[config.mk]
export PLATFORM = ihp-sg13g2
export DESIGN_NAME = mem_arbiter
export DESIGN_NICKNAME = d
export VERILOG_FILES = /design/src/rtl/common_pkg.sv /design/src/rtl/mem_arb_beat_seq.sv /design/src/rtl/mem_arbiter.sv
export SDC_FILE = /design/constraint.sdc
export NUM_CORES = 1
export LEC_CHECK = 0
export ABC_AREA = 1
export BUFFER_PORTS_ARGS = -buffer_cell sg13g2_buf_2
export CAP_MARGIN = 5
export CORE_MARGIN = 24
export CORE_UTILIZATION = 30
export DETAILED_ROUTE_END_ITERATION = 10
export PLACE_DENSITY = 0.54
export SETUP_SLACK_MARGIN = 0.5
export SLEW_MARGIN = 15
export SYNTH_ARGS = -nofsm -noshare
export SYNTH_HDL_FRONTEND = slang
export SYNTH_SLANG_ARGS = --single-unit
export TNS_END_PERCENT = 30
[constraint.sdc]
create_clock -name i_clk -period 5.31 [get_ports i_clk]
set_input_delay 1.062 -clock i_clk [delete_from_list [all_inputs] [get_ports i_clk]]
set_output_delay 1.062 -clock i_clk [all_outputs]
set_load 0.1 [all_outputs]
[src/rtl/common_pkg.sv]
// Shared memory-request types, arbiter state encoding and requester indices.
package common;

    typedef enum logic [1:0] {
        MEM_SIZE_BYTE = 2'd0,
        MEM_SIZE_HALF = 2'd1,
        MEM_SIZE_WORD = 2'd2
    } mem_req_size;

    typedef enum logic [1:0] {
        IDLE  = 2'd0,
        BEAT  = 2'd1,
        DRAIN = 2'd2
    } mem_arb_state_e;

    localparam int unsigned MEM_REQ_HOST = 0;
    localparam int unsigned MEM_REQ_CPU  = 1;

    // Request fields captured at the grant cycle.
    typedef struct packed {
        logic        write;
        logic [1:0]  size;
        logic [31:0] addr;
        logic [31:0] data;
    } mem_req_t;

    // Number of byte beats for a size code; code 3 is rejected before use.
    function automatic logic [2:0] beats_of(input logic [1:0] size);
        case (size)
            2'd0:    beats_of = 3'd1;
            2'd1:    beats_of = 3'd2;
            default: beats_of = 3'd4;
        endcase
    endfunction

endpackage

[src/rtl/mem_arb_beat_seq.sv]
// Beat sequencer for one latched request: beat counter, byte address,
// write-lane select and little-endian read-data assembly.
module mem_arb_beat_seq
    import common::*;
#(
    parameter int unsigned ADDR_BITS = 14
) (
    input  logic                 clk,
    input  logic                 rst_n,
    input  logic                 load,
    input  mem_req_t             req,
    input  logic                 step,
    input  logic                 capture,
    input  logic [7:0]           mem_rdata,
    output logic [ADDR_BITS-1:0] mem_addr,
    output logic [7:0]           mem_wdata,
    output logic                 write,
    output logic                 last,
    output logic [31:0]          rd_word
);

    mem_req_t    req_q;
    logic [1:0]  cnt_q;
    logic        cap_q;
    logic [1:0]  cap_idx_q;
    logic [31:0] buf_q;

    always_ff @(posedge clk or negedge rst_n) begin
        if (!rst_n) begin
            req_q     <= '0;
            cnt_q     <= 2'd0;
            cap_q     <= 1'b0;
            cap_idx_q <= 2'd0;
            buf_q     <= 32'd0;
        end else begin
            cap_q     <= capture;
            cap_idx_q <= cnt_q;
            if (load) begin
                req_q <= req;
                cnt_q <= 2'd0;
                buf_q <= 32'd0;
            end else begin
                if (step) begin
                    cnt_q <= cnt_q + 2'd1;
                end
                if (cap_q) begin
                    buf_q[{cap_idx_q, 3'b000} +: 8] <= mem_rdata;
                end
            end
        end
    end

    // The byte returned this cycle is folded in so DRAIN can publish the full word.
    always_comb begin
        rd_word = buf_q;
        if (cap_q) begin
            rd_word[{cap_idx_q, 3'b000} +: 8] = mem_rdata;
        end
    end

    assign mem_addr  = ADDR_BITS'(req_q.addr + 32'(cnt_q));
    assign mem_wdata = req_q.data[{cnt_q, 3'b000} +: 8];
    assign write     = req_q.write;
    assign last      = ({1'b0, cnt_q} == (beats_of(req_q.size) - 3'd1));

endmodule

[src/rtl/mem_arbiter.sv]
// Two-requester arbiter for the byte-wide device memory (host = req 0, CPU = req 1).
// Define MEM_ARB_ROUND_ROBIN_EN for round-robin arbitration; default is fixed priority.
module mem_arbiter
    import common::*;
#(
    parameter int unsigned ADDR_BITS = 14,
    parameter int unsigned MEM_BYTES = 16384
) (
    input  logic                  i_clk,
    input  logic                  i_rst_n,
    input  logic [1:0]            i_req_valid,
    input  logic [1:0]            i_req_write,
    input  logic [1:0][1:0]       i_req_size,
    input  logic [1:0][31:0]      i_req_addr,
    input  logic [1:0][31:0]      i_req_data,
    output logic [1:0]            o_req_ready,
    output logic [1:0]            o_rsp_valid,
    output logic [31:0]           o_rsp_data,
    output logic                  o_rsp_err,
    output logic                  o_busy,
    output logic                  o_mem_en,
    output logic                  o_mem_we,
    output logic [ADDR_BITS-1:0]  o_mem_addr,
    output logic [7:0]            o_mem_wdata,
    input  logic [7:0]            i_mem_rdata
);

    mem_arb_state_e state_q, state_d;
    logic           accept, pick1, load, err_c, gid_q, last, seq_write;
    logic [1:0]     rsp_valid_d;
    logic           rsp_err_d;
    logic [31:0]    rsp_data_d, rd_word;
    mem_req_t       req_c;

`ifdef MEM_ARB_ROUND_ROBIN_EN
    logic last_q;

    // Last-granted requester loses a tie; reset value lets the host win first.
    always_ff @(posedge i_clk or negedge i_rst_n) begin
        if (!i_rst_n) begin
            last_q <= 1'b1;
        end else if (load) begin
            last_q <= pick1;
        end
    end

    assign pick1 = i_req_valid[1] && (!i_req_valid[0] || !last_q);
`else
    assign pick1 = i_req_valid[1] && !i_req_valid[0];
`endif

    assign accept      = (state_q == IDLE) && (|i_req_valid);
    assign o_req_ready = accept ? (pick1 ? 2'b10 : 2'b01) : 2'b00;

    always_comb begin
        req_c.write = i_req_write[pick1];
        req_c.size  = i_req_size[pick1];
        req_c.addr  = i_req_addr[pick1];
        req_c.data  = i_req_data[pick1];
    end

    // Last byte must land below MEM_BYTES; 33-bit sum so the check cannot wrap.
    assign err_c = (req_c.size == 2'd3) ||
                   (({1'b0, req_c.addr} + 33'(beats_of(req_c.size)) - 33'd1) >= 33'(MEM_BYTES));

    always_comb begin
        state_d     = state_q;
        load        = 1'b0;
        rsp_valid_d = 2'b00;
        rsp_err_d   = 1'b0;
        rsp_data_d  = o_rsp_data;
        case (state_q)
            IDLE: begin
                if (accept) begin
                    load = 1'b1;
                    if (err_c) begin
                        rsp_valid_d = pick1 ? 2'b10 : 2'b01;
                        rsp_err_d   = 1'b1;
                    end else begin
                        state_d = BEAT;
                    end
                end
            end
            BEAT: begin
                if (last) begin
                    if (seq_write) begin
                        state_d     = IDLE;
                        rsp_valid_d = gid_q ? 2'b10 : 2'b01;
                    end else begin
                        state_d = DRAIN;
                    end
                end
            end
            DRAIN: begin
                state_d     = IDLE;
                rsp_valid_d = gid_q ? 2'b10 : 2'b01;
                rsp_data_d  = rd_word;
            end
            default: state_d = IDLE;
        endcase
    end

    always_ff @(posedge i_clk or negedge i_rst_n) begin
        if (!i_rst_n) begin
            state_q     <= IDLE;
            gid_q       <= 1'b0;
            o_rsp_valid <= 2'b00;
            o_rsp_err   <= 1'b0;
            o_rsp_data  <= 32'd0;
        end else begin
            state_q     <= state_d;
            o_rsp_valid <= rsp_valid_d;
            o_rsp_err   <= rsp_err_d;
            o_rsp_data  <= rsp_data_d;
            if (load) begin
                gid_q <= pick1;
            end
        end
    end

    assign o_busy   = (state_q != IDLE);
    assign o_mem_en = (state_q == BEAT);
    assign o_mem_we = (state_q == BEAT) && seq_write;

    mem_arb_beat_seq #(
        .ADDR_BITS (ADDR_BITS)
    ) u_beat_seq (
        .clk       (i_clk),
        .rst_n     (i_rst_n),
        .load      (load),
        .req       (req_c),
        .step      (o_mem_en),
        .capture   (o_mem_en && !o_mem_we),
        .mem_rdata (i_mem_rdata),
        .mem_addr  (o_mem_addr),
        .mem_wdata (o_mem_wdata),
        .write     (seq_write),
        .last      (last),
        .rd_word   (rd_word)
    );

endmodule

==> results.json, run 1 <==
{
  "taps": 0,
  "ctsResizeCount": 0,
  "clk_pin_slew_ps": 30,
  "violations": "fanout limit",
  "hold_start": "u_beat_seq.cnt_q[0]$_DFFE_PN0P_",
  "fin_util_pct": 38.3,
  "ir_drop_uv": 2650,
  "cap_violations": 0,
  "place_area_mm2": 0.0154,
  "ff2ff_setup_slack_ps": 3540,
  "numPortBuffers": 207,
  "dpl.hpwl_um": 27800,
  "ant_nets": 0,
  "antenna_cells": 0,
  "htreeDepth": 5,
  "dieArea_mm2": 0.0680,
  "areaGrowthSynthToFinish_pct": 24.7,
  "hold_buffers": 0,
  "fin_area_mm2": 0.0169,
  "hold_path_depth": 0,
  "ys_types": 28,
  "cts_sinks": 124,
  "worstPathArrival_ps": 2380,
  "drc_errors": 0,
  "finalWorstSetupSlack_ps": 1860,
  "yosysSeqAreaShare_pct": 44.8,
  "netlist_top_cells_area": "dfrbpq_1 (45%), nand2_1 (11%), o21ai_1 (7.6%)",
  "ys_ff_latch": 124,
  "clk_path_buf_depth": 3,
  "drt_wl_total_um": 33700,
  "leakagePower_nw": 1800,
  "cts_tree": "built",
  "avgSynthCellArea_um2": 14.0,
  "cpMaxStageDelayCell": "buf_2",
  "firstDrtPassIters": 6,
  "finalCritPeriodShare_pct": 64.9,
  "grt_pass1_wl_um": 50800,
  "min_period_ps": 3450,
  "wl_metal3_um": 15700,
  "core-area_mm2": 0.0442,
  "yosysWarnings": 1,
  "yosys.area.top_type": "dfrbpq_1",
  "drv_slew": 0,
  "power_density_mw_per_mm2": 212,
  "critPathKind": "reg2out",
  "num_vias": 6844,
  "fin_skew_ps": 22.0,
  "nets": 1395,
  "initial_core_util_pct": 30.7,
  "setup_tns_ps": 0,
  "fillerInstances": 2903,
  "hold_slack_ps": 279,
  "die_h_um": 261,
  "gp_congestion": 0.584,
  "drive_gt1_share_pct": 25.7,
  "critPathMaxFanout": 8,
  "cts_setup_buffers": 0,
  "drv_fanout": 1,
  "critPathRequiredTime_ps": 4250,
  "ff2ff_path_depth": 9,
  "syn_nets": 1116,
  "synth_top_area_share_pct": 44.8,
  "viasPerCell": 5.47,
  "first_global_vias": 7360,
  "boundaryPins": 208,
  "r2r_end": "u_beat_seq.buf_q[21]$_DFF_PN0_",
  "rsz0062_at_grt": "false",
  "slew-limit-headroom_pct": 85.2,
  "grt_overflow": 0,
  "timing.rr.start": "state_q[1]$_DFFE_PN0P_",
  "antenna_found_initial": 0,
  "wl_per_cell_um": 26.9,
  "wl_metal4_um": 267,
  "grt_max_degree": 17,
  "die_w_um": 261,
  "setup_viol": 0,
  "end_kind": "primary output",
  "metal2_length_um": 17700,
  "holdPathEnd": "u_beat_seq.cap_idx_q[0]$_DFF_PN0_",
  "slowest_delay_ps": 240,
  "hold_path_class": "reg2reg",
  "cts_root_buf": "buf_8",
  "status": "complete, but fails checks",
  "hold_viol": 0,
  "cts-buffers-inserted": 49,
  "rows": 55,
  "crit_chain": "buf_1 -> a21oi_1 -> nor2_1 -> inv_1 -> nor3_1 -> nand2_1 -> nor2b_1 -> nand2_1 -> nor3_1 -> nand2_1 -> nor2b_1 -> nand2_1 -> xnor2_1 -> buf_2",
  "drt_iter0_drc": 306,
  "worst_pin_slew_ps": 372,
  "grt_usage_pct": 6.48,
  "clk_latency_ps": 380,
  "fmax_mhz": 290,
  "crit_top_cell": "nand2_1",
  "dp_slack_ps": 1600,
  "setup.worst_path.start_class": "flop",
  "netlist_instances": 970,
  "synth_area_mm2": 0.0136
}
where the power goes:
group	total [mW]	internal (mW)	switching, mW
Combinational	0.857	0.201	0.656
Sequential	1.48	1.43	0.0503
Clock	1.26	0.894	0.363
Total	3.60	2.52	1.07
area by class of cell:
cell class / count / area [µm²] / share of cell area (%)
repair buffers: 293 / 2500 / 14.8
multi-input cells: 711 / 6410 / 37.9
clock buffers: 49 / 1500 / 8.89
clock inverters: 4 / 21.8 / 0.129
inverters: 70 / 408 / 2.41
flip-flops and latches: 124 / 6070 / 35.9
cell families after synthesis:
group | synth area share (%)
simple gates | 26.7
mux | 0.134
compound gates | 15.3
buf+inv | 7.98
xor+xnor | 5.13
flops | 44.8
synthesized netlist by cell type, drive strengths merged:
| library cell | number |
|---|---|
| nand2 | 253 |
| dfrbpq | 124 |
| o21ai | 113 |
| nor2 | 88 |
| inv | 70 |
| buf | 65 |
| a21oi | 64 |
| nand2b | 63 |
| a22oi | 42 |
| xnor2 | 28 |
| nand3 | 20 |
| xor2 | 20 |
| nor2b | 9 |
| nor3 | 5 |
| and2 | 2 |
| nand4 | 2 |
| a21o | 1 |
| mux2 | 1 |
metal layers:
layer   part of all wire, %  track usage, %  vias to the layer above
Metal1                    -               -                     3772
Metal2                   53            15.3                     3021
Metal3                   47            11.0                       51
Metal4                 0.79               0                        0
Metal5                    0               0                        -
critical path: cells and delay by family (launching register included):
family,cells,cell delay (ps)
xor gates and xnor gates,1,80
DFF,1,190
and+or+nand+nor,9,1100
AOI/OAI and AO/OA,1,140
buffers and inverters,3,500
flip-flops by register name, summed over array words and instances (netlist names):
signal / flops
u_beat_seq.cap_q: 1
o_rsp_data: 32
u_beat_seq.write: 1
o_rsp_valid: 2
gid_q: 1
u_beat_seq.buf_q: 32
o_rsp_err: 1
u_beat_seq.cnt_q: 2
u_beat_seq.req_q: 48
state_q: 2
u_beat_seq.cap_idx_q: 2
worst max-delay path by stage:
stage / startpoint / end / cells after the start
3_3_place_gp: i_req_valid[1] / o_rsp_valid[0]$_DFF_PN0_ / 20
3_5_place_dp: i_req_valid[1] / o_rsp_valid[0]$_DFF_PN0_ / 22
2_1_floorplan: i_req_valid[1] / o_req_ready[1] / 8
4_1_cts: u_beat_seq.cnt_q[1]$_DFFE_PN0P_ / o_mem_addr[13] / 14
6_report: u_beat_seq.cnt_q[1]$_DFFE_PN0P_ / o_mem_addr[13] / 14
5_1_grt: u_beat_seq.cnt_q[1]$_DFFE_PN0P_ / o_mem_addr[13] / 14
stage by stage:
step / std cells / total power [mW]
global placement: 1198 / 2.35
finish: 1251 / 3.60
CTS: 1251 / 3.62
detailed placement: 1198 / 2.36
floorplan: 970 / 2.14
global route: 1251 / 3.73
cells in the final DEF (no fill, tap or decap), types with 3 or more instances in the layout:
master	instances
nand3_1	20
xnor2_1	28
buf_8	33
nor2_1	79
a22oi_1	42
nand2_2	49
buf_2	207
nand2_1	204
a21oi_1	64
buf_16	16
buf_1	86
nor2_2	9
nor2b_1	6
o21ai_1	113
xor2_1	20
nor3_1	5
inv_1	71
dfrbpq_1	124
nor2b_2	3
nand2b_1	62
No activity file was read; power rests on OpenSTA's default activity.
==> run 2, diff against run 1 <==
Settings changed: PLACE_DENSITY 0.54 to 0.56.
Clock period 5.31 ns to 2.85 ns, I/O delays scaled along.
==> run 2 against run 1 <==
  * The flow still finishes with violations (fanout limit)
  * Die area did not move
  * Count of clock-buffer cells in the layout did not move
  * Clock skew fell by 11 ps
  * Routed wire length rose by 1.8%
  * First-iteration DRC count rose by 27%
  * Design area rose by 2.7%
  * Hold slack got worse by 13 ps
  * Non-clock buffer count rose by 39
  * Power rose by 87%
  * Critical path type unchanged
  * Critical endpoint is now o_mem_addr[1]
  * Largest cell class unchanged
  * Largest power group unchanged
  * Highest routed layer unchanged
==> results.json, run 2 (same netlist as run 1, synthesis figures left out) <==
{
  "cts-buffers-inserted": 49,
  "htreeDepth": 5,
  "antenna_found_initial": 0,
  "leakagePower_nw": 1780,
  "finalCritPeriodShare_pct": 90.0,
  "fin_skew_ps": 11.0,
  "critPathKind": "reg2out",
  "firstDrtPassIters": 4,
  "ant_nets": 0,
  "worst_pin_slew_ps": 307,
  "cts_tree": "built",
  "die_h_um": 261,
  "worstPathArrival_ps": 1990,
  "finalWorstSetupSlack_ps": 286,
  "wl_per_cell_um": 26.6,
  "drv_slew": 0,
  "taps": 0,
  "drc_errors": 0,
  "fin_util_pct": 39.3,
  "drt_iter0_drc": 390,
  "violations": "fanout limit",
  "reg_top3": "u_beat_seq.req_q: 48 flops, o_rsp_data: 32 flops, u_beat_seq.buf_q: 32 flops",
  "nets": 1434,
  "slew-limit-headroom_pct": 87.7,
  "fillerInstances": 2868,
  "cts_root_buf": "buf_8",
  "grt_max_degree": 17,
  "drt_wl_total_um": 34300,
  "dieArea_mm2": 0.0680,
  "clk_pin_slew_ps": 20,
  "drv_fanout": 1,
  "drive_gt1_share_pct": 27.2,
  "num_vias": 7060,
  "critPathMaxFanout": 2,
  "final_cell_mix": "buf_2 (215), nand2_1 (199), dfrbpq_1 (121)",
  "rows": 55,
  "dp_slack_ps": 156,
  "grt_usage_pct": 6.61,
  "viasPerCell": 5.47,
  "setup_viol": 0,
  "layout_commonest_cell": "buf_2",
  "grt_pass1_wl_um": 52000,
  "setup_tns_ps": 0,
  "clk_latency_ps": 370,
  "numPortBuffers": 207,
  "dpl.hpwl_um": 28100,
  "boundaryPins": 208,
  "power_density_mw_per_mm2": 387,
  "ir_drop_uv": 3820,
  "cts_sinks": 124,
  "ff_latch_area_mm2": 0.00608,
  "fmax_mhz": 390,
  "cap_violations": 0,
  "top_register": "u_beat_seq.req_q",
  "status": "complete, but fails checks",
  "critPathRequiredTime_ps": 2280,
  "largest_register_ffs": 48,
  "grt_overflow": 0,
  "fin_area_mm2": 0.0174,
  "rsz0062_at_grt": "true",
  "core-area_mm2": 0.0442,
  "min_period_ps": 2560,
  "gp_congestion": 0.564,
  "clk_path_buf_depth": 3,
  "hold_path_class": "reg2reg",
  "place_area_mm2": 0.0156,
  "setup.worst_path.start_class": "flop",
  "die_w_um": 261,
  "first_global_vias": 7586,
  "hold_buffers": 0,
  "initial_core_util_pct": 30.7,
  "end_kind": "primary output",
  "multi_input_area_mm2": 0.00646,
  "areaGrowthSynthToFinish_pct": 28.1,
  "antenna_cells": 0,
  "hold_viol": 0
}
==> run 2: cell types whose count changed in the layout (fill, tap and decap cells not counted), moves of 2 or more <==
cell / delta
nor2b_2: +3
dfrbpq_2: +3
nand2_2: +5
nor2b_1: -3
buf_1: +25
buf_8: +6
dfrbpq_1: -3
nor3_1: -2
nand2_1: -5
nor3_2: +2
buf_2: +8
==> run 2: path summary, 6_finish.rpt <==
path                                                 start                                end  slack (ps)  depth (start not counted)
hold reg to reg            u_beat_seq.cnt_q[0]$_DFFE_PN0P_  u_beat_seq.cap_idx_q[0]$_DFF_PN0_         270                          0
setup reg to reg                    state_q[1]$_DFFE_PN0P_      u_beat_seq.buf_q[9]$_DFF_PN0_        1250                          8
hold / removal             u_beat_seq.cnt_q[0]$_DFFE_PN0P_  u_beat_seq.cap_idx_q[0]$_DFF_PN0_         270                          0
setup / recovery           u_beat_seq.cnt_q[1]$_DFFE_PN0P_                      o_mem_addr[1]         290                         19
max in group asynchronous                          i_rst_n                  gid_q$_DFFE_PN0P_        1670                          4
min in group asynchronous                          i_rst_n         o_rsp_data[19]$_DFFE_PN0P_         460                          1
==> run 2: report_power, final <==
| part | switching [mW] | internal [mW] | total, mW |
|---|---|---|---|
| clock network | 0.661 | 1.66 | 2.33 |
| logic | 1.24 | 0.398 | 1.64 |
| registers | 0.0971 | 2.67 | 2.76 |
==> run 2: per-layer routing <==
| metal | part of all wire [%] | GRT usage, % | routed length (µm) |
|---|---|---|---|
| Metal5 | 0 | 0 | 0 |
| Metal2 | 52 | 15.7 | 17800 |
| Metal4 | 1.7 | 0.0505 | 574 |
| Metal3 | 46 | 11.1 | 15900 |
==> run 2: area by class of cell <==
cell class,count,area share (%)
Multi-Input combinational cell,711,37.2
Clock inverter,4,0.125
Sequential cell,124,35.0
Inverter,70,2.36
Clock buffer,49,8.66
Timing Repair Buffer,332,16.7
==> run 2: per-stage QoR <==
step                      instances  hold WS (ps)  power (mW)
after global placement         1210           277        4.40
after CTS                      1286           258        6.77
after detailed placement       1210           279        4.41
after global routing           1290           277        6.98
after floorplan                 970           191        3.98
final                          1290           266        6.73
==> run 2: timing repair <==
action                     in CTS  in global routing
pin swaps                       7                  6
setup buffers                  23                  4
setup endpoints to repair       5                 11
resized for setup              12                  7
==> run 2: critical path: stages, from the launching register on <==
cell and delay, ps:
dfrbpq_2 190, xor2_1 110, buf_1 80, buf_2 70, buf_2 70, buf_1 60, buf_1 60, buf_1 60
buf_2 70, buf_1 60, buf_1 70, buf_1 70, buf_1 60, buf_1 70, buf_1 70, buf_1 70
buf_2 70, buf_1 70, xnor2_1 110, buf_8 140
==> run 3, diff against run 2 <==
Settings changed: CORE_MARGIN 24 to unset, HOLD_SLACK_MARGIN set to 0.05.
==> run 3 against run 2 <==
  * The flow still finishes with violations (fanout limit)
  * Maximum frequency decreased by 4.0%
  * Sequential power is essentially flat
  * Die area is 9.7% lower
  * Global-route usage rose by 0.47 points
  * Via count decreased by 0.23%
  * Register-to-register slack barely moved
  * Critical path depth rose by 1
  * Setup slack got worse by 110 ps
  * Clock power about the same
  * Critical endpoint unchanged
  * Design area grew 0.21%
  * Hold slack better by 5.9 ps
==> results.json, run 3 (same netlist as run 1, synthesis figures left out) <==
{
  "status": "complete, but fails checks",
  "violations": "fanout limit",
  "worstPathArrival_ps": 2100,
  "firstDrtPassIters": 4,
  "grt_usage_pct": 7.08,
  "cp.buffers_inverters": 18,
  "die_w_um": 248,
  "nets": 1440,
  "ir_drop_uv": 4310,
  "hold_start": "u_beat_seq.write$_DFFE_PN0P_",
  "core-area_mm2": 0.0441,
  "dieArea_mm2": 0.0613,
  "drt_wl_total_um": 32900,
  "hold_viol": 0,
  "grt_max_degree": 17,
  "setup.worst_path.start_class": "flop",
  "first_global_vias": 7573,
  "multi_input_area_mm2": 0.00646,
  "largest_register_ffs": 48,
  "final_cell_mix": "buf_2 (215), nand2_1 (200), dfrbpq_1 (123)",
  "grt_pass1_wl_um": 50600,
  "finalCritPeriodShare_pct": 93.7,
  "die_h_um": 248,
  "fmax_mhz": 375,
  "initial_core_util_pct": 30.8,
  "ff2ff_path_depth": 8,
  "gp_congestion": 0.562,
  "end_kind": "primary output",
  "cts-buffers-inserted": 49,
  "boundaryPins": 208,
  "antenna_found_initial": 0,
  "crit_top_cell": "buf_1",
  "grt_overflow": 0,
  "crit_chain": "xor2_1 -> buf_1 -> buf_1 -> buf_1 -> buf_1 -> buf_1 -> buf_1 -> buf_1 -> buf_1 -> buf_2 -> buf_1 -> buf_2 -> buf_1 -> buf_1 -> buf_1 -> buf_1 -> buf_1 -> buf_2 -> xnor2_1 -> buf_8",
  "top_layer": "Metal4",
  "fin_area_mm2": 0.0174,
  "fin_skew_ps": 8.37,
  "holdPathEnd": "u_beat_seq.cap_q$_DFF_PN0_",
  "wl_metal4_um": 209,
  "critPathMaxFanout": 2,
  "metal2_length_um": 17400,
  "cpMaxStageDelayCell": "dfrbpq_1",
  "ff_latch_area_mm2": 0.00608,
  "timing.rr.start": "state_q[1]$_DFFE_PN0P_",
  "num_vias": 7044,
  "ant_nets": 0,
  "place_area_mm2": 0.0156,
  "hold_path_depth": 1,
  "critPathRequiredTime_ps": 2280,
  "viasPerCell": 5.44,
  "drive_gt1_share_pct": 26.9,
  "p_int_mw": 4.73,
  "drv_fanout": 1,
  "numPortBuffers": 207,
  "dpl.hpwl_um": 26800,
  "top_register": "u_beat_seq.req_q",
  "setup_tns_ps": 0,
  "power.switching_mw": 1.99,
  "cap_violations": 0,
  "hold_path_class": "reg2reg",
  "critical_path.top_delay_family": "buffers and inverters",
  "ff2ff_setup_slack_ps": 1240,
  "reg_top3": "u_beat_seq.req_q: 48 flops, o_rsp_data: 32 flops, u_beat_seq.buf_q: 32 flops",
  "rsz0062_at_grt": "true",
  "leakagePower_nw": 1770,
  "taps": 0,
  "setup_viol": 0,
  "wl_metal3_um": 15200,
  "drc_errors": 0,
  "rows": 55,
  "wl_per_cell_um": 25.4,
  "htreeDepth": 5,
  "slowest_delay_ps": 190,
  "clk_latency_ps": 360,
  "power_mw": 6.72,
  "clk_path_buf_depth": 3,
  "drv_slew": 0,
  "min_period_ps": 2670,
  "cts_root_buf": "buf_8",
  "worst_pin_slew_ps": 303,
  "layout_commonest_cell": "buf_2",
  "comb_power_share_pct": 24.3,
  "critPathKind": "reg2out",
  "switching_share_pct": 29.6,
  "r2r_end": "u_beat_seq.buf_q[13]$_DFF_PN0_",
  "power_frac_clock_pct": 34.6,
  "antenna_cells": 0,
  "cts_sinks": 124,
  "areaGrowthSynthToFinish_pct": 28.3,
  "power_density_mw_per_mm2": 386,
  "power_frac_seq_pct": 41.1,
  "fillerInstances": 2874,
  "slew-limit-headroom_pct": 87.9,
  "clk_pin_slew_ps": 20,
  "drt_iter0_drc": 289,
  "cts_tree": "built"
}
==> run 3: changes by cell type in the layout (fill, tap and decap cells not counted) <==
cell	change
buf_1	+6
dfrbpq_1	+2
dfrbpq_2	-2
nand2_1	+1
nand2_2	-1
==> run 3: worst max-delay path by stage <==
stage | startpoint | to | cells past startpoint | slack, ps
2_1_floorplan | u_beat_seq.cnt_q[1]$_DFFE_PN0P_ | o_mem_addr[13] | 15 | 310
3_3_place_gp | i_req_valid[1] | o_rsp_valid[0]$_DFF_PN0_ | 20 | 150
3_5_place_dp | i_req_valid[1] | o_rsp_valid[0]$_DFF_PN0_ | 20 | 120
4_1_cts | u_beat_seq.cnt_q[1]$_DFFE_PN0P_ | o_mem_addr[13] | 15 | 360
5_1_grt | u_beat_seq.cnt_q[1]$_DFFE_PN0P_ | o_mem_addr[1] | 20 | 20
6_report | u_beat_seq.cnt_q[1]$_DFFE_PN0P_ | o_mem_addr[1] | 20 | 180
==> run 3: layer usage <==
metal   vias to the layer above  track usage [%]
Metal5                        -                0
Metal4                        0                0
Metal3                       53             12.0
Metal2                     3129             16.8
Metal1                     3862                -
==> run 3: cell type report <==
cell class	instances	area share [%]
timing repair buffer	338	16.9
clock inverter	4	0.125
inverter	70	2.35
sequential	124	34.9
multi-input combinational	711	37.1
clock buffer	49	8.64
==> run 3: what timing repair did <==
| item | 4_1_cts | 5_1_grt |
|---|---|---|
| gates resized for setup | 12 | 5 |
| setup endpoints to repair | 6 | 12 |
| hold buffers | 0 | 0 |
| pin swaps | 7 | 5 |
| cloned | 0 | 0 |
| setup buffers | 27 | 3 |
==> run 3: power groups by stage <==
stage	clock [mW]	combinational, mW	sequential (mW)
5_1_grt	2.45	1.73	2.78
2_1_floorplan	0	0.545	3.44
6_report	2.33	1.63	2.76
3_3_place_gp	0	1.61	2.77
3_5_place_dp	0	1.62	2.77
4_1_cts	2.36	1.64	2.76
==> run 3: per-stage QoR <==
stage | hold WS (ps) | setup WS (ps) | std cells | utilization [%]
finish | 272 | 180 | 1296 | 39.5
global placement | 279 | 149 | 1213 | 35.3
CTS | 258 | 357 | 1293 | 39.4
global route | 300 | 15.2 | 1296 | 39.5
detailed placement | 277 | 116 | 1213 | 35.3
floorplan | 191 | 312 | 970 | -
